<file path="config.mk">
export PLATFORM = ihp-sg13g2
export DESIGN_NAME = full_adder_unit
export DESIGN_NICKNAME = d
export VERILOG_FILES = /design/src/rtl/adder_pkg.sv /design/src/rtl/full_adder_bit.sv /design/src/rtl/full_adder_unit.sv
export SDC_FILE = /design/constraint.sdc
export NUM_CORES = 1
export LEC_CHECK = 0
export ABC_CLOCK_PERIOD_IN_PS = 800
export BUFFER_PORTS_ARGS = -buffer_cell sg13g2_buf_2
export CORE_AREA = 18 18 81 84
export CTS_BUF_LIST = sg13g2_buf_16
export CTS_CLUSTER_DIAMETER = 60
export CTS_CLUSTER_SIZE = 7
export DETAILED_ROUTE_END_ITERATION = 10
export DIE_AREA = 0 0 99 102
export GPL_TIMING_DRIVEN = 0
export PLACE_DENSITY_LB_ADDON = 0.2
export SLEW_MARGIN = 20
export SYNTH_ARGS = -nofsm -noshare
export SYNTH_HDL_FRONTEND = slang
export SYNTH_HIERARCHICAL = 1
export SYNTH_SLANG_ARGS = --single-unit
</file>
<file path="constraint.sdc">
create_clock -name clk -period 0.8 [get_ports clk]
set_clock_uncertainty 0.1 [all_clocks]
set_input_delay 0.08 -clock clk [delete_from_list [all_inputs] [get_ports clk]]
set_output_delay 0.08 -clock clk [all_outputs]
set_load 0.05 [all_outputs]
</file>
<file path="src/rtl/adder_pkg.sv">
// -----------------------------------------------------------------------------
// adder_pkg
// Shared constants and helpers for the ripple-carry adder slice.
//
// Contents:
//   MAX_WIDTH     - widest operand the adder is meant to be built at
//   width_legal() - true when a WIDTH value lies in 1..MAX_WIDTH
//   full_sum()    - reference {carry, sum} of one bit position
// -----------------------------------------------------------------------------
package adder_pkg;

  localparam int MAX_WIDTH = 64;

  function automatic bit width_legal(input int width);
    return (width >= 1) && (width <= MAX_WIDTH);
  endfunction

  // Returns {carry_out, sum} for a single bit position. Handy for anyone
  // building a different cell arrangement on top of this package.
  function automatic logic [1:0] full_sum(input logic a, input logic b,
                                          input logic ci);
    return {(a & b) | (ci & (a ^ b)), a ^ b ^ ci};
  endfunction

endpackage

</file>
<file path="src/rtl/full_adder_bit.sv">
// -----------------------------------------------------------------------------
// full_adder_bit
// One purely combinational full-adder cell, the building block of the ripple
// chain in full_adder_unit.
//
// Ports:
//   a, b  in   1  operand bits
//   ci    in   1  carry-in from the next lower bit
//   s     out  1  sum bit
//   co    out  1  carry-out to the next higher bit
// -----------------------------------------------------------------------------
module full_adder_bit (
  input  logic a,
  input  logic b,
  input  logic ci,
  output logic s,
  output logic co
);

  logic half_sum;

  // The half-sum is shared: it forms the sum bit and decides whether an
  // incoming carry is propagated.
  assign half_sum = a ^ b;
  assign s        = half_sum ^ ci;
  assign co       = (a & b) | (ci & half_sum);

endmodule

</file>
<file path="src/rtl/full_adder_unit.sv">
// -----------------------------------------------------------------------------
// full_adder_unit
// WIDTH-bit unsigned adder built from a ripple chain of full_adder_bit cells,
// computing {c, s} = a + b + cin. With OUT_REG=1 the result is registered
// (one cycle latency, one operand set per cycle, no backpressure); with
// OUT_REG=0 the result is combinational and out_valid mirrors in_valid.
//
// Parameters:
//   WIDTH    operand and sum width, 1..64
//   OUT_REG  1 = registered outputs, 0 = combinational outputs
//
// Ports:
//   clk        in   1      rising-edge clock
//   rst_n      in   1      asynchronous active-low reset
//   in_valid   in   1      operands valid this cycle
//   a, b       in   WIDTH  unsigned addends
//   cin        in   1      carry into bit 0
//   c          out  1      carry out of bit WIDTH-1
//   s          out  WIDTH  sum bits
//   out_valid  out  1      c/s hold a fresh result
// -----------------------------------------------------------------------------
module full_adder_unit
  import adder_pkg::*;
#(
  parameter int WIDTH   = 1,
  parameter bit OUT_REG = 1'b1
) (
  input  logic             clk,
  input  logic             rst_n,
  input  logic             in_valid,
  input  logic [WIDTH-1:0] a,
  input  logic [WIDTH-1:0] b,
  input  logic             cin,
  output logic             c,
  output logic [WIDTH-1:0] s,
  output logic             out_valid
);

  // carry[i] is the carry into bit i; carry[WIDTH] is the final carry-out.
  logic [WIDTH:0]   carry;
  logic [WIDTH-1:0] sum_comb;

  assign carry[0] = cin;

  // Ripple chain: each cell consumes the carry of the cell below it.
  for (genvar i = 0; i < WIDTH; i++) begin : g_bit
    full_adder_bit u_bit (
      .a  (a[i]),
      .b  (b[i]),
      .ci (carry[i]),
      .s  (sum_comb[i]),
      .co (carry[i+1])
    );
  end

  if (OUT_REG) begin : g_reg
    logic [WIDTH-1:0] s_q;
    logic             c_q;
    logic             valid_q;

    // Result registers only load on accepted operands so the last result
    // stays visible during idle cycles; reset clears them immediately.
    always_ff @(posedge clk or negedge rst_n) begin
      if (!rst_n) begin
        s_q <= '0;
        c_q <= 1'b0;
      end else if (in_valid) begin
        s_q <= sum_comb;
        c_q <= carry[WIDTH];
      end
    end

    // The valid flag marks only the cycle directly after an accepted input.
    always_ff @(posedge clk or negedge rst_n) begin
      if (!rst_n) begin
        valid_q <= 1'b0;
      end else begin
        valid_q <= in_valid;
      end
    end

    assign s         = s_q;
    assign c         = c_q;
    assign out_valid = valid_q;
  end else begin : g_comb
    // Without registers the clock has no job; it is kept on the port list so
    // both variants share one interface.
    logic unused_clk;
    assign unused_clk = clk;

    // Reset only gates the valid flag; the data path keeps tracking inputs.
    assign s         = sum_comb;
    assign c         = carry[WIDTH];
    assign out_valid = in_valid & rst_n;
  end

endmodule

</file>
==> results.py, run 1 <==
metrics = {
    "pwr": {
        "p_total_uw": 955,
        "peakVddDrop_uv": 1490,
        "power.density_nw_per_um2": 2090,
        "total_leakage_power_nw": 225,
    },
    "cts": {
        "numCtsBuffers": 3,
        "clk_pin_slew_ps": 20,
        "postCtsSetupRepairBufs": 0,
        "clkLatencyLatePin_ps": 110,
        "cts_max_level": 1,
        "cts_resized": 0,
        "cts.path.max_buffers": 2,
        "cts_tree": "done",
        "cts.sinks": 3,
        "cts_root_buf": "buf_16",
    },
    "critical_path": {
        "cpLargestDelayFamily": "buffers and inverters",
        "reg2reg_to": "s",
        "r2r-start": "s",
        "worst-setup-path-type": "primary input to flop",
        "crit_required_ps": 690,
        "rrSetupSlack_ps": 290,
        "crit_buf_inv": 1,
        "crit_slowest_cell": "dlygate4sd3_1",
        "worstPathMaxFanout": 3,
        "crit_path_start": "in_valid",
        "critPathMaxStageDelay_ps": 400,
        "endpoint_kind": "flop",
        "worstSetupStartpointType": "primary input",
        "worstPathArrival_ps": 660,
        "worstPathCellList": "dlygate4sd3_1, mux2_1",
        "reg2reg_depth": 1,
    },
    "grt": {
        "grt.overflow.total": 0,
        "use_metal4_pct": 0,
        "antenna_found_initial": 0,
        "track_usage_pct": 1.10,
        "grt_max_degree": 4,
        "grt_pass1_wl_um": 1040,
        "grtUsagemetal3_pct": 2.27,
        "metal2_usage_pct": 2.07,
        "grt_pass1_vias": 139,
        "globalRoute.busiestLayer": "Metal3",
    },
    "timing": {
        "period_share_pct": 95.5,
        "setup_viol": 0,
        "hold_violations": 0,
        "fmax_mhz": 1310,
        "fanout_violations": 0,
        "rsz0062_at_grt": "no",
        "tns_ps": 0,
        "min_period_ps": 764,
        "slew_viol_final": 0,
        "timing.slew.headroom_pct": 95.2,
        "worst_slew_pin_slew_ps": 121,
    },
    "cells_and_area": {
        "layout.nets": 29,
        "antennaDiodeCount": 0,
        "final_common_cell": "buf_2",
        "final_cell_mix": "buf_2, dfrbpq_1, buf_16",
        "syn_to_final_growth_pct": 93.8,
        "stdcell_count": 22,
        "drive_above_1_share_pct": 45.5,
        "nFillCells": 306,
    },
    "die": {
        "die_h_um": 102,
        "fp.dieW_um": 99,
        "fp.coreArea_um2": 4010,
        "die_area_um2": 10100,
        "row_count": 17,
        "initial_core_util_pct": 5.88,
        "ioPinCount": 9,
        "taps": 0,
    },
    "hold_path": {
        "min_path_type": "primary input to asynchronous set/reset pin",
    },
    "synth": {
        "synth_cell_types": 5,
        "synth_area_per_cell_um2": 23.6,
        "yosys_warnings": 4,
        "synth_nets": 16,
        "synth-seq-cells": 3,
        "seq_area_frac_synth_pct": 62.3,
        "synth_cells": 10,
        "synth_area_um2": 236,
    },
    "run_status": {
        "outcome": "complete, no violations",
    },
    "placement": {
        "portBuffers": 8,
        "post-place-cells": 18,
        "place_congestion": 0.470,
    },
    "routing": {
        "vias": 110,
        "via_per_inst": 5.00,
        "routed_wl_um": 694,
        "first_pass_iters": 2,
        "drcViolationCount": 0,
        "first_iter_violations": 14,
        "wl_per_cell_um": 31.5,
        "antenna_left": 0,
    },
    "job": {
        "drv_cap": 0,
    },
}
-- synth_stat cells, drive strengths merged --
cell	instances	area, µm²
xnor2	2	29.0
a21oi	1	9.07
nor2	2	14.5
dfrbpq	3	147
mux2	2	36.3
-- kinds of logic (layout without fill, tap and decap cells) --
group | after synthesis | count (layout) | share of synthesized area (%)
AND/OR/NAND/NOR | 2 | 2 | 6.15
XOR/XNOR | 2 | 2 | 12.3
AO/OA/AOI/OAI | 1 | 1 | 3.85
multiplexers | 2 | 2 | 15.4
buffers and inverters | 0 | 12 | 0
flip-flops | 3 | 3 | 62.3
-- stage by stage --
stage	setup WS, ps	util [%]	instance area [µm²]	hold WS, ps
2_1_floorplan	139	-	236	12.2
3_3_place_gp	124	7.69	308	93.3
3_5_place_dp	100	7.69	308	95.0
4_1_cts	8.25	11.6	466	55.4
5_1_grt	16.5	11.4	457	58.2
6_report	36.2	11.4	457	56.8
-- registers in the layout, summed over array words and instances, names as in the netlist --
register   cells
s              1
out_valid      1
c              1
-- final cells by class --
cell class,count,area (µm²),share of cell area [%]
Sequential cell,3,147,32.1
Clock buffer,3,136,29.8
Multi-Input combinational cell,7,88.9,19.4
Timing Repair Buffer,8,79.8,17.5
Clock inverter,1,5.44,1.19
-- layer usage --
| layer | vias to the layer above | routed length (µm) |
|---|---|---|
| Metal3 | 0 | 455 |
| Metal4 | 0 | 0 |
| Metal1 | 60 | - |
| Metal5 | - | 0 |
| Metal2 | 50 | 239 |
-- worst max-delay path by stage --
stage               endpoint  slack (ps)  cells after the start
finish                     s          40                      2
global placement           s         120                      4
CTS                        s           8                      3
detailed placement         s         100                      4
floorplan                  c         140                      1
global route               c          20                      2
-- power breakdown --
group          internal, mW  switching, mW  total (mW)
logic                0.0312         0.0503      0.0815
registers             0.222        0.00575       0.228
clock network         0.547         0.0980       0.645
-- repair_timing --
action                     4_1_cts  5_1_grt
hold buffers                     1        0
setup endpoints to repair        0        2
hold endpoints to repair         1        0
No activity file was read; power rests on OpenSTA's default activity.
==> run 2, diff against run 1 <==
- ABC_AREA: not set -> 1
- CTS_CLUSTER_SIZE: 7 -> not set
==> results.py, run 2 <==
metrics = {
    "cts": {
        "cts_resized": 0,
        "clkLatencyLatePin_ps": 120,
        "postCtsSetupRepairBufs": 0,
        "cts.path.max_buffers": 2,
        "cts_max_level": 1,
        "cts_tree": "done",
        "cts.sinks": 3,
        "holdBufCountCts": 0,
        "clk_pin_slew_ps": 20,
        "cts_root_buf": "buf_16",
        "numCtsBuffers": 3,
    },
    "critical_path": {
        "crit_required_ps": 620,
        "worstPathMaxFanout": 2,
        "worstPathArrival_ps": 460,
        "worst-setup-path-type": "flop to output port",
        "worstPathCellList": "buf_2",
        "reg2reg_to": "c",
        "r2r-start": "c",
        "endpoint_kind": "output port",
        "critPathMaxStageDelay_ps": 190,
        "crit_buf_inv": 1,
        "cpLargestDelayFamily": "flip-flops",
        "crit_slowest_cell": "dfrbpq_1",
        "worstSetupStartpointType": "flop",
        "reg2reg_depth": 2,
        "rrSetupSlack_ps": 320,
    },
    "grt": {
        "grt.overflow.total": 0,
        "grt_pass1_vias": 167,
        "antenna_found_initial": 0,
        "grt_max_degree": 5,
        "grt_pass1_wl_um": 1010,
        "track_usage_pct": 1.12,
    },
    "routing": {
        "metal2_length_um": 345,
        "wl_metal3_um": 285,
        "vias": 137,
        "first_pass_iters": 2,
        "metal4WireLength_um": 0,
        "drcViolationCount": 0,
        "via_per_inst": 4.15,
        "antenna_left": 0,
        "routed_wl_um": 630,
        "first_iter_violations": 7,
        "wl_per_cell_um": 19.1,
    },
    "die": {
        "initial_core_util_pct": 7.78,
        "die_area_um2": 10100,
        "taps": 0,
        "die_h_um": 102,
        "ioPinCount": 9,
        "row_count": 17,
        "fp.dieW_um": 99,
        "fp.coreArea_um2": 4010,
    },
    "timing": {
        "rsz0062_at_grt": "no",
        "hold_violations": 0,
        "fmax_mhz": 1570,
        "timing.slew.headroom_pct": 95.4,
        "min_period_ps": 636,
        "slew_viol_final": 0,
        "setup_slack_ps": 164,
        "worst_slew_pin_slew_ps": 116,
        "fanout_violations": 0,
        "setup_viol": 0,
        "period_share_pct": 79.5,
        "whs_ps": 0.776,
        "tns_ps": 0,
    },
    "run_status": {
        "outcome": "complete, no violations",
    },
    "cells_and_area": {
        "syn_to_final_growth_pct": 68.6,
        "layout.nets": 40,
        "stdcell_count": 33,
        "drive_above_1_share_pct": 60.6,
        "final_common_cell": "buf_2",
        "final_area_um2": 526,
        "utilization_pct": 13.1,
        "antennaDiodeCount": 0,
        "final_cell_mix": "buf_2, nand2_2, inv_1",
    },
    "synth": {
        "synth-seq-cells": 3,
        "synth_nets": 27,
        "synth_area_um2": 312,
        "synth_cell_types": 9,
        "seq_area_frac_synth_pct": 47.1,
        "synthTopCellsByArea": "dfrbpq_1, nand2_2, nand2_1",
        "synth_cells": 21,
        "synth_area_per_cell_um2": 14.9,
        "yosysTopAreaCell": "dfrbpq_1",
        "synthTopCellsByCount": "nand2_2, dfrbpq_1, inv_1, nand2_1",
        "synth_ff_type": "dfrbpq_1",
        "yosysTopAreaCellShare_pct": 47.1,
        "synthMostInstantiatedCell": "nand2_2",
        "yosys_warnings": 4,
    },
    "placement": {
        "portBuffers": 8,
        "dpl_cell_area_um2": 385,
        "place_congestion": 0.480,
        "dp_hpwl_um": 546,
        "post-place-cells": 29,
        "dp_slack_ps": 127,
    },
    "job": {
        "drv_cap": 0,
    },
    "pwr": {
        "peakVddDrop_uv": 4290,
        "total_leakage_power_nw": 221,
        "p_total_uw": 942,
        "power.density_nw_per_um2": 1790,
    },
    "hold_path": {
        "whs_endpoint": "out_valid",
        "min_path_type": "primary input to flop",
        "worstHoldPathCells": 1,
        "min-delay-start": "in_valid",
    },
}
run 2: cell count changes after synthesis, sizes merged:
| cell | delta |
|---|---|
| a21oi | -1 |
| o21ai | +1 |
| nand3 | +1 |
| nor2 | -2 |
| inv | +5 |
| nand2 | +10 |
| mux2 | -2 |
| xnor2 | -1 |
run 2: kinds of logic after synthesis:
logic type,count (synthesis),synth area share (%)
and+or+nand+nor,11,34.3
buffers and inverters,5,11.0
DFF,3,47.1
xor gates and xnor gates,1,4.65
AOI/OAI and AO/OA,1,2.91
run 2: worst max-delay path by stage:
stage | endpoint | start | cells past startpoint | slack, ps
finish | c | c | 1 | 160
global route | s | s | 1 | 130
CTS | c | c | 1 | 150
detailed placement | c | a | 7 | 130
global placement | c | a | 7 | 130
floorplan | c | c | 2 | 160
run 2: layout make-up:
| class | count | area [µm²] |
|---|---|---|
| Multi-Input combinational cell | 13 | 131 |
| Clock inverter | 1 | 5.44 |
| Clock buffer | 3 | 136 |
| Sequential cell | 3 | 147 |
| Inverter | 5 | 34.5 |
| Fill cell | 305 | 3480 |
| Timing Repair Buffer | 8 | 72.6 |
run 2: where the power goes:
| group | internal (mW) | total, mW | switching [mW] |
|---|---|---|---|
| combinational | 0.0261 | 0.0734 | 0.0473 |
| sequential | 0.217 | 0.222 | 0.00507 |
| clock | 0.547 | 0.647 | 0.100 |
run 2: per-layer routing:
| metal | vias to the layer above | part of all wire (%) | GRT usage [%] |
|---|---|---|---|
| Metal1 | 89 | - | - |
| Metal2 | 48 | 55 | 2.77 |
| Metal3 | 0 | 45 | 1.78 |
| Metal4 | 0 | 0 | 0 |
| Metal5 | - | 0 | 0 |
